[src/rtl/pipeline_pkg.sv]
// Shared definitions for the ID stage: opcodes, ALU function codes, widths and FSM encoding.
package pipeline_pkg;

   localparam int DATA_W_DEF  = 16;
   localparam int REG_CNT_DEF = 8;
   localparam int REG_AW_DEF  = 3;

   localparam logic [4:0] OP_NOP = 5'b00000;
   localparam logic [4:0] OP_NOT = 5'b00001;
   localparam logic [4:0] OP_ADD = 5'b00010;
   localparam logic [4:0] OP_STD = 5'b00011;
   localparam logic [4:0] OP_LDD = 5'b00100;
   localparam logic [4:0] OP_LDM = 5'b00101;

   localparam logic [3:0] FUNC_STD = 4'b0000;
   localparam logic [3:0] FUNC_NOT = 4'b0001;
   localparam logic [3:0] FUNC_ADD = 4'b0010;

   typedef enum logic {
      ST_OPC = 1'b0,
      ST_IMM = 1'b1
   } dec_state_t;

endpackage

[src/rtl/decode_stage_if.sv]
// ID/EX bundle: decode drives it as master, the execute stage consumes it as slave.
interface decode_stage_if
   import pipeline_pkg::*;
#(
   parameter int DATA_W = DATA_W_DEF,
   parameter int REG_AW = REG_AW_DEF
);
   logic              out_valid;
   logic              out_ready;
   logic              alu_en;
   logic [3:0]        func_ctrl;
   logic [DATA_W-1:0] op_a;
   logic [DATA_W-1:0] op_b;
   logic [REG_AW-1:0] dest;
   logic              reg_we;
   logic              mem_rd;
   logic              mem_wr;
   logic              illegal;

   modport master (
      output out_valid, alu_en, func_ctrl, op_a, op_b, dest, reg_we, mem_rd, mem_wr, illegal,
      input  out_ready
   );

   modport slave (
      input  out_valid, alu_en, func_ctrl, op_a, op_b, dest, reg_we, mem_rd, mem_wr, illegal,
      output out_ready
   );
endinterface

[src/rtl/register_file.sv]
// Two-read, one-write register file with synchronous reset and write-through bypass.
module register_file
   import pipeline_pkg::*;
#(
   parameter int DATA_W  = DATA_W_DEF,
   parameter int REG_CNT = REG_CNT_DEF,
   parameter int REG_AW  = REG_AW_DEF
) (
   input  logic              clk,
   input  logic              rst,
   input  logic              i_we,
   input  logic [REG_AW-1:0] i_waddr,
   input  logic [DATA_W-1:0] i_wdata,
   input  logic [REG_AW-1:0] i_raddr_a,
   output logic [DATA_W-1:0] o_rdata_a,
   input  logic [REG_AW-1:0] i_raddr_b,
   output logic [DATA_W-1:0] o_rdata_b
);
   logic [DATA_W-1:0] r_mem [REG_CNT];

   always_ff @(posedge clk) begin
      if (rst) begin
         for (int i = 0; i < REG_CNT; i++) r_mem[i] <= '0;
      end else if (i_we) begin
         r_mem[i_waddr] <= i_wdata;
      end
   end

   // Bypass lets an instruction decoded in the same cycle as its source's write-back see the new value.
   assign o_rdata_a = (i_we && (i_waddr == i_raddr_a)) ? i_wdata : r_mem[i_raddr_a];
   assign o_rdata_b = (i_we && (i_waddr == i_raddr_b)) ? i_wdata : r_mem[i_raddr_b];
endmodule

[src/rtl/decode_stage.sv]
// ID stage: decodes IF/ID words, reads operands and registers the ID/EX bundle.
//
// state  | meaning
// ST_OPC | next accepted word is an opcode
// ST_IMM | next accepted word is the LDM immediate
module decode_stage
   import pipeline_pkg::*;
#(
   parameter int DATA_W  = DATA_W_DEF,
   parameter int REG_CNT = REG_CNT_DEF,
   parameter int REG_AW  = REG_AW_DEF
) (
   input  logic                clk,
   input  logic                rst,
   input  logic                flush,
   input  logic                in_valid,
   output logic                in_ready,
   input  logic [DATA_W-1:0]   instr,
   input  logic                wb_en,
   input  logic [REG_AW-1:0]   wb_addr,
   input  logic [DATA_W-1:0]   wb_data,
   decode_stage_if.master      ex
);
   dec_state_t        r_state, w_state_nxt;
   logic [REG_AW-1:0] r_ldm_rd;

   logic              r_out_valid, r_alu_en, r_reg_we, r_mem_rd, r_mem_wr, r_illegal;
   logic [3:0]        r_func_ctrl;
   logic [DATA_W-1:0] r_op_a, r_op_b;
   logic [REG_AW-1:0] r_dest;

   logic [4:0]        w_op;
   logic [REG_AW-1:0] w_rd, w_rs1, w_rs2, w_raddr_b;
   logic [DATA_W-1:0] w_rdata_a, w_rdata_b;
   logic              w_xfer, w_ldm_start, w_load;

   logic              w_alu_en, w_reg_we, w_mem_rd, w_mem_wr, w_illegal;
   logic [3:0]        w_func_ctrl;
   logic [DATA_W-1:0] w_op_a, w_op_b;
   logic [REG_AW-1:0] w_dest;

   assign w_op  = instr[15:11];
   assign w_rd  = instr[10:8];
   assign w_rs1 = instr[7:5];
   assign w_rs2 = instr[4:2];

   // STD reads rd as its store data, so port B switches from rs2 to rd.
   assign w_raddr_b = (w_op == OP_STD) ? w_rd : w_rs2;

   register_file #(.DATA_W(DATA_W), .REG_CNT(REG_CNT), .REG_AW(REG_AW)) u_regfile (
      .clk       (clk),
      .rst       (rst),
      .i_we      (wb_en),
      .i_waddr   (wb_addr),
      .i_wdata   (wb_data),
      .i_raddr_a (w_rs1),
      .o_rdata_a (w_rdata_a),
      .i_raddr_b (w_raddr_b),
      .o_rdata_b (w_rdata_b)
   );

   assign in_ready    = !r_out_valid || ex.out_ready;
   assign w_xfer      = in_valid && in_ready;
   assign w_ldm_start = w_xfer && (r_state == ST_OPC) && (w_op == OP_LDM);
   assign w_load      = w_xfer && !w_ldm_start;

   always_ff @(posedge clk) begin
      if (rst) r_state <= ST_OPC;
      else     r_state <= w_state_nxt;
   end

   always_comb begin
      w_state_nxt = r_state;
      if (flush)            w_state_nxt = ST_OPC;
      else if (w_ldm_start) w_state_nxt = ST_IMM;
      else if (w_xfer)      w_state_nxt = ST_OPC;
   end

   always_comb begin
      w_alu_en    = 1'b0;
      w_func_ctrl = FUNC_STD;
      w_op_a      = '0;
      w_op_b      = '0;
      w_dest      = '0;
      w_reg_we    = 1'b0;
      w_mem_rd    = 1'b0;
      w_mem_wr    = 1'b0;
      w_illegal   = 1'b0;
      if (r_state == ST_IMM) begin
         w_alu_en = 1'b1;
         w_op_a   = instr;
         w_dest   = r_ldm_rd;
         w_reg_we = 1'b1;
      end else begin
         unique case (w_op)
            OP_NOP: ;
            OP_NOT: begin
               w_alu_en = 1'b1; w_func_ctrl = FUNC_NOT;
               w_op_b = w_rdata_a; w_dest = w_rd; w_reg_we = 1'b1;
            end
            OP_ADD: begin
               w_alu_en = 1'b1; w_func_ctrl = FUNC_ADD;
               w_op_a = w_rdata_a; w_op_b = w_rdata_b; w_dest = w_rd; w_reg_we = 1'b1;
            end
            OP_STD: begin
               w_alu_en = 1'b1; w_op_a = w_rdata_a; w_op_b = w_rdata_b;
               w_dest = w_rd; w_mem_wr = 1'b1;
            end
            OP_LDD: begin
               w_alu_en = 1'b1; w_op_a = w_rdata_a; w_dest = w_rd;
               w_mem_rd = 1'b1; w_reg_we = 1'b1;
            end
            OP_LDM: ;
            default: w_illegal = 1'b1;
         endcase
      end
   end

   always_ff @(posedge clk) begin
      if (rst) begin
         r_ldm_rd <= '0;
      end else if (w_ldm_start && !flush) begin
         r_ldm_rd <= w_rd;
      end
   end

   always_ff @(posedge clk) begin
      if (rst || flush) begin
         r_out_valid <= 1'b0;
         r_alu_en    <= 1'b0;
         r_func_ctrl <= FUNC_STD;
         r_op_a      <= '0;
         r_op_b      <= '0;
         r_dest      <= '0;
         r_reg_we    <= 1'b0;
         r_mem_rd    <= 1'b0;
         r_mem_wr    <= 1'b0;
         r_illegal   <= 1'b0;
      end else begin
         r_illegal <= w_load && w_illegal;
         if (w_load) begin
            r_out_valid <= 1'b1;
            r_alu_en    <= w_alu_en;
            r_func_ctrl <= w_func_ctrl;
            r_op_a      <= w_op_a;
            r_op_b      <= w_op_b;
            r_dest      <= w_dest;
            r_reg_we    <= w_reg_we;
            r_mem_rd    <= w_mem_rd;
            r_mem_wr    <= w_mem_wr;
         end else if (ex.out_ready) begin
            r_out_valid <= 1'b0;
         end
      end
   end

   assign ex.out_valid = r_out_valid;
   assign ex.alu_en    = r_alu_en;
   assign ex.func_ctrl = r_func_ctrl;
   assign ex.op_a      = r_op_a;
   assign ex.op_b      = r_op_b;
   assign ex.dest      = r_dest;
   assign ex.reg_we    = r_reg_we;
   assign ex.mem_rd    = r_mem_rd;
   assign ex.mem_wr    = r_mem_wr;
   assign ex.illegal   = r_illegal;
endmodule

[src/flat_wrapper.sv]
// flat-port wrapper written by rule: the top's interface ports become plain ports
module decode_stage_flat import pipeline_pkg::*;
#(
   parameter int DATA_W  = DATA_W_DEF,
   parameter int REG_CNT = REG_CNT_DEF,
   parameter int REG_AW  = REG_AW_DEF
)
  (clk, rst, flush, in_valid, in_ready, instr, wb_en, wb_addr, wb_data, ex_out_valid, ex_alu_en, ex_func_ctrl, ex_op_a, ex_op_b, ex_dest, ex_reg_we, ex_mem_rd, ex_mem_wr, ex_illegal, ex_out_ready);
  decode_stage_if #(.DATA_W(DATA_W), .REG_AW(REG_AW)) ex_i ();
  input  logic clk;
  input  logic rst;
  input  logic flush;
  input  logic in_valid;
  output logic in_ready;
  input  logic [DATA_W-1:0] instr;
  input  logic wb_en;
  input  logic [REG_AW-1:0] wb_addr;
  input  logic [DATA_W-1:0] wb_data;
  output wire logic [$bits(ex_i.out_valid)-1:0] ex_out_valid;
  output wire logic [$bits(ex_i.alu_en)-1:0] ex_alu_en;
  output wire logic [$bits(ex_i.func_ctrl)-1:0] ex_func_ctrl;
  output wire logic [$bits(ex_i.op_a)-1:0] ex_op_a;
  output wire logic [$bits(ex_i.op_b)-1:0] ex_op_b;
  output wire logic [$bits(ex_i.dest)-1:0] ex_dest;
  output wire logic [$bits(ex_i.reg_we)-1:0] ex_reg_we;
  output wire logic [$bits(ex_i.mem_rd)-1:0] ex_mem_rd;
  output wire logic [$bits(ex_i.mem_wr)-1:0] ex_mem_wr;
  output wire logic [$bits(ex_i.illegal)-1:0] ex_illegal;
  input wire logic [$bits(ex_i.out_ready)-1:0] ex_out_ready;
  assign ex_out_valid = ex_i.out_valid;
  assign ex_alu_en = ex_i.alu_en;
  assign ex_func_ctrl = ex_i.func_ctrl;
  assign ex_op_a = ex_i.op_a;
  assign ex_op_b = ex_i.op_b;
  assign ex_dest = ex_i.dest;
  assign ex_reg_we = ex_i.reg_we;
  assign ex_mem_rd = ex_i.mem_rd;
  assign ex_mem_wr = ex_i.mem_wr;
  assign ex_illegal = ex_i.illegal;
  assign ex_i.out_ready = ex_out_ready;
  decode_stage #(.DATA_W(DATA_W), .REG_CNT(REG_CNT), .REG_AW(REG_AW)) u_core (.clk(clk), .rst(rst), .flush(flush), .in_valid(in_valid), .in_ready(in_ready), .instr(instr), .wb_en(wb_en), .wb_addr(wb_addr), .wb_data(wb_data), .ex(ex_i));
endmodule
[config.mk]
export PLATFORM = asap7
export DESIGN_NAME = decode_stage_flat
export DESIGN_NICKNAME = d
export VERILOG_FILES = /design/src/rtl/pipeline_pkg.sv /design/src/rtl/decode_stage_if.sv /design/src/rtl/register_file.sv /design/src/rtl/decode_stage.sv /design/src/flat_wrapper.sv
export SDC_FILE = /design/constraint.sdc
export NUM_CORES = 1
export LEC_CHECK = 0
export ABC_AREA = 1
export ABC_CLOCK_PERIOD_IN_PS = 430
export BUFFER_PORTS_ARGS = -buffer_cell BUFx2_ASAP7_75t_R
export CAP_MARGIN = 20
export CORE_ASPECT_RATIO = 0.7
export CORE_UTILIZATION = 44
export CORNER = BC
export DETAILED_ROUTE_END_ITERATION = 8
export PLACE_DENSITY = 0.72
export SYNTH_ARGS = -nofsm -noshare
export SYNTH_HDL_FRONTEND = slang
export SYNTH_SLANG_ARGS = --single-unit
[constraint.sdc]
# times in ps, capacitances in fF
create_clock -name clk -period 430 [get_ports clk]
set_clock_uncertainty 5 [all_clocks]
set_input_delay 107.5 -clock clk [delete_from_list [all_inputs] [get_ports clk]]
set_output_delay 107.5 -clock clk [all_outputs]
set_load 10 [all_outputs]
==> results by group <==
Setup path
  • Endpoint class of the critical path: flip-flop
  • Critical Path Source: instr[15]
  • Critical Path RT: about 470 ps
  • Largest fanout on the critical path: 32
  • Buf+Inv Stages, Crit Path: 3
  • Worst path cell trace: BUFx2 > INVx1 > NAND2x1 > NOR2x2 > AOI21x1 > BUFx3 > OAI21x1 > AOI21x1 > OAI21x1 > NAND2x1 > OAI21x1 > AOI21x1
  • Slowest Stage Delay on Critical Path: between 50 and 60 ps
  • CP max-delay cell: BUFx3
  • Stages on worst setup path: 12
  • Setup crit start kind: input pin
  • R2R Path Start: u_core.r_state
  • Reg2reg path depth: 6
  • Critical Path AT: ~340 ps
  • Kind of critical path: input pin to flip-flop
  • Worst path top cell family by delay: buffers and inverters

CTS
  • Longest Clk Path Bufs: 2
  • # H-tree levels: 4
  • Worst-path clk slew: 12 ps
  • CTS sink cnt: ~180
  • TritonCTS Buffers: 17
  • Setup Buffers After CTS: 0
  • CTS Root Cell: BUFx8
  • CTS tree: built
  • CTS resizes: 0
  • CTS Hold Bufs: 0
  • Clock Latency Late Sink: between 60 and 70 ps

Detailed routing
  • Total Wirelength: about 4200 microns
  • Routed len/inst: just under 3 microns
  • Vias per cell: 8.51
  • Detail Route Antenna Nets: 0
  • Drt first pass iters: 4
  • Residual DRC count: 0
  • Vias post-DR: ~12,000
  • Initial detailed-routing violation count: about 210

GRT
  • GR Util M4: 0.0546
  • Largest net degree at the start of global routing: around 50
  • Global routing usage on M2: 0.297
  • Vias in the first global route: around 11,000
  • Total grt overflow: 0
  • First-pass GRT wire length: between 6000 and 7000 microns
  • Most crowded layer after global routing: M2
  • M3 Resource Use GR: 0.214
  • GRT Total Usage: 0.119

Min path
  • Hold Path Class: flip-flop to flip-flop
  • Hold path depth: 1
  • Min-delay src: u_core.ex.dest[0]

Placement
  • Port Buf Inserts: between 80 and 90
  • Pre-CTS setup slack: between 70 and 80 ps
  • Hpwl dp: between 2000 and 3000 microns
  • Placer Congestion: 0.597

Synthesis
  • Post-synth ARST share: 0
  • Most frequent cell after synthesis: INVx1
  • Synthesized area: roughly 150 sq um
  • Synthesized flop and latch total: between 150 and 200
  • Yosys warnings: 1
  • Top_reg_cell synth: DFFHQNx1
  • Yosys top cell area share: 0.333
  • Post-synthesis sequential area ratio: 0.333
  • Synth cell count leaders: 213 x INVx1, 194 x AO21x1, 175 x DFFHQNx1, 128 x AO22x1, 124 x NAND2x1
  • Synthesized instance count: 1,282
  • Dominant cells by area after synthesis: DFFHQNx1 33%, AO21x1 11%, AO22x1 11%
  • Post-Syn Area per Cell: about 0.12 sq um
  • Area leader, netlist: DFFHQNx1
  • Distinct cells, synth: 32

STA
  • RSZ-0062 raised after global routing: no
  • Max Freq: 3330 MHz
  • Headroom to the max-slew limit: 0.520
  • Tcrit/Tclk final: 0.699
  • Worst slew pin tran: about 150 ps
  • Final Hold Viols: 0
  • Max-slew violation count: 0
  • Final setup violation count: 0
  • Period minus WS final: around 300 ps
  • Setup TNS: 0 ps
  • Setup slack after layout: between 100 and 150 ps

Finish
  • NumNets Final: ~1,400
  • Final core occ: 0.488
  • Share of layout cells above drive strength 1: 0.162
  • Synth-to-Final Area Change: 9.06%
  • Antenna diode count: 0

Pwr
  • Leakage Power: roughly 100 nW
  • P per Cell Area: about 10,000 mW/mm^2
  • Peak supply drop: 4.57 mV

Die
  • Die W: roughly 24 microns
  • IO Pins: 87
  • Core footprint: 342 sq um
  • Die Area: 428 sq um
  • Die height: 17.6 microns
  • Num rows: between 50 and 60
  • Initial Util: 0.448

Outcome
  • Outcome: completed

Run
  • Max-cap viol count: 0
-- cell type report --
type / count / area, sq um
fillers: 1695 / 175
multi-input cells: 796 / 85.3
flip-flops and latches: 175 / 51.0
repair buffers: 122 / 9.80
inverters: 216 / 9.49
clock buffers: 25 / 7.51
well taps: 114 / 3.32
clock inverters: 7 / 0.656
tie cells: 2 / 0.0875
-- per-stage QoR --
step | std cells | hold slack, ps | power [mW] | area (sq um)
2_1_floorplan | 1283 | 35.5 | 0.858 | 153
5_1_grt | 1457 | 39.0 | 1.72 | 167
4_1_cts | 1457 | 38.1 | 1.69 | 167
3_3_place_gp | 1425 | 37.6 | 0.905 | 159
3_5_place_dp | 1425 | 37.0 | 0.906 | 159
6_report | 1457 | 37.6 | 1.69 | 167
-- state kept, by name, summed over array words and instances, names as in the netlist --
signal and count:
u_core.u_regfile.r_mem 128, u_core.ex.op_a 16, u_core.ex.op_b 16, u_core.ex.dest 3
u_core.r_ldm_rd 3, u_core.ex.func_ctrl 2, u_core.ex.alu_en 1, u_core.ex.illegal 1
u_core.ex.mem_rd 1, u_core.ex.mem_wr 1, u_core.ex.out_valid 1, u_core.ex.reg_we 1
u_core.r_state 1
-- worst paths after layout --
kind / to / slack (ps)
worst max-delay path: u_core.ex.op_b[10] / 129
worst min-delay path: u_core.ex.dest[0] / 38
worst max register to register: u_core.ex.op_a[13] / 161
worst min register to register: u_core.ex.dest[0] / 38
-- where the power goes --
part	switching (mW)	internal, mW	leakage, nW	total, mW
registers	0.00709	0.635	28.8	0.642
logic	0.167	0.0824	64.3	0.250
clock network	0.286	0.514	8.06	0.800
total	0.460	1.23	101	1.69
-- placed cells by master, fill, tap and decap left out, drive strengths merged, types with 3 or more instances in the layout --
cell type  Yosys  routed
AO32           3       3
OA21          21      21
OR4            3       3
OAI22         16      16
BUF           94     147
XOR2           3       3
AO22         128     128
NOR2          27      27
AND2          19      19
INV          216     223
NAND2        126     126
AOI22         16      16
OAI21        105     105
AO21         194     194
AND3          31      31
AOI21         87      87
AOI221         5       5
OA211          4       4
DFFHQN       175     175
-- kinds of logic (layout without fill, tap and decap cells) --
| group | count (synthesis) | in the layout | share of synthesized area |
|---|---|---|---|
| other cells | 1 | 2 | 0.000285 |
| buf+inv | 310 | 370 | 0.110 |
| xor+xnor | 3 | 3 | 0.00314 |
| simple gates | 214 | 214 | 0.131 |
| compound gates | 579 | 579 | 0.423 |
| flops | 175 | 175 | 0.333 |
-- layer usage --
| metal | vias to the layer above | wire [microns] |
|---|---|---|
| M1 | 4450 | - |
| M3 | 1172 | 1810 |
| M4 | 127 | 806 |
| M6 | 0 | 7 |
| M7 | - | 0 |
| M2 | 6646 | 1520 |
| M5 | 8 | 100 |
Power figures use the tool's default switching activity.
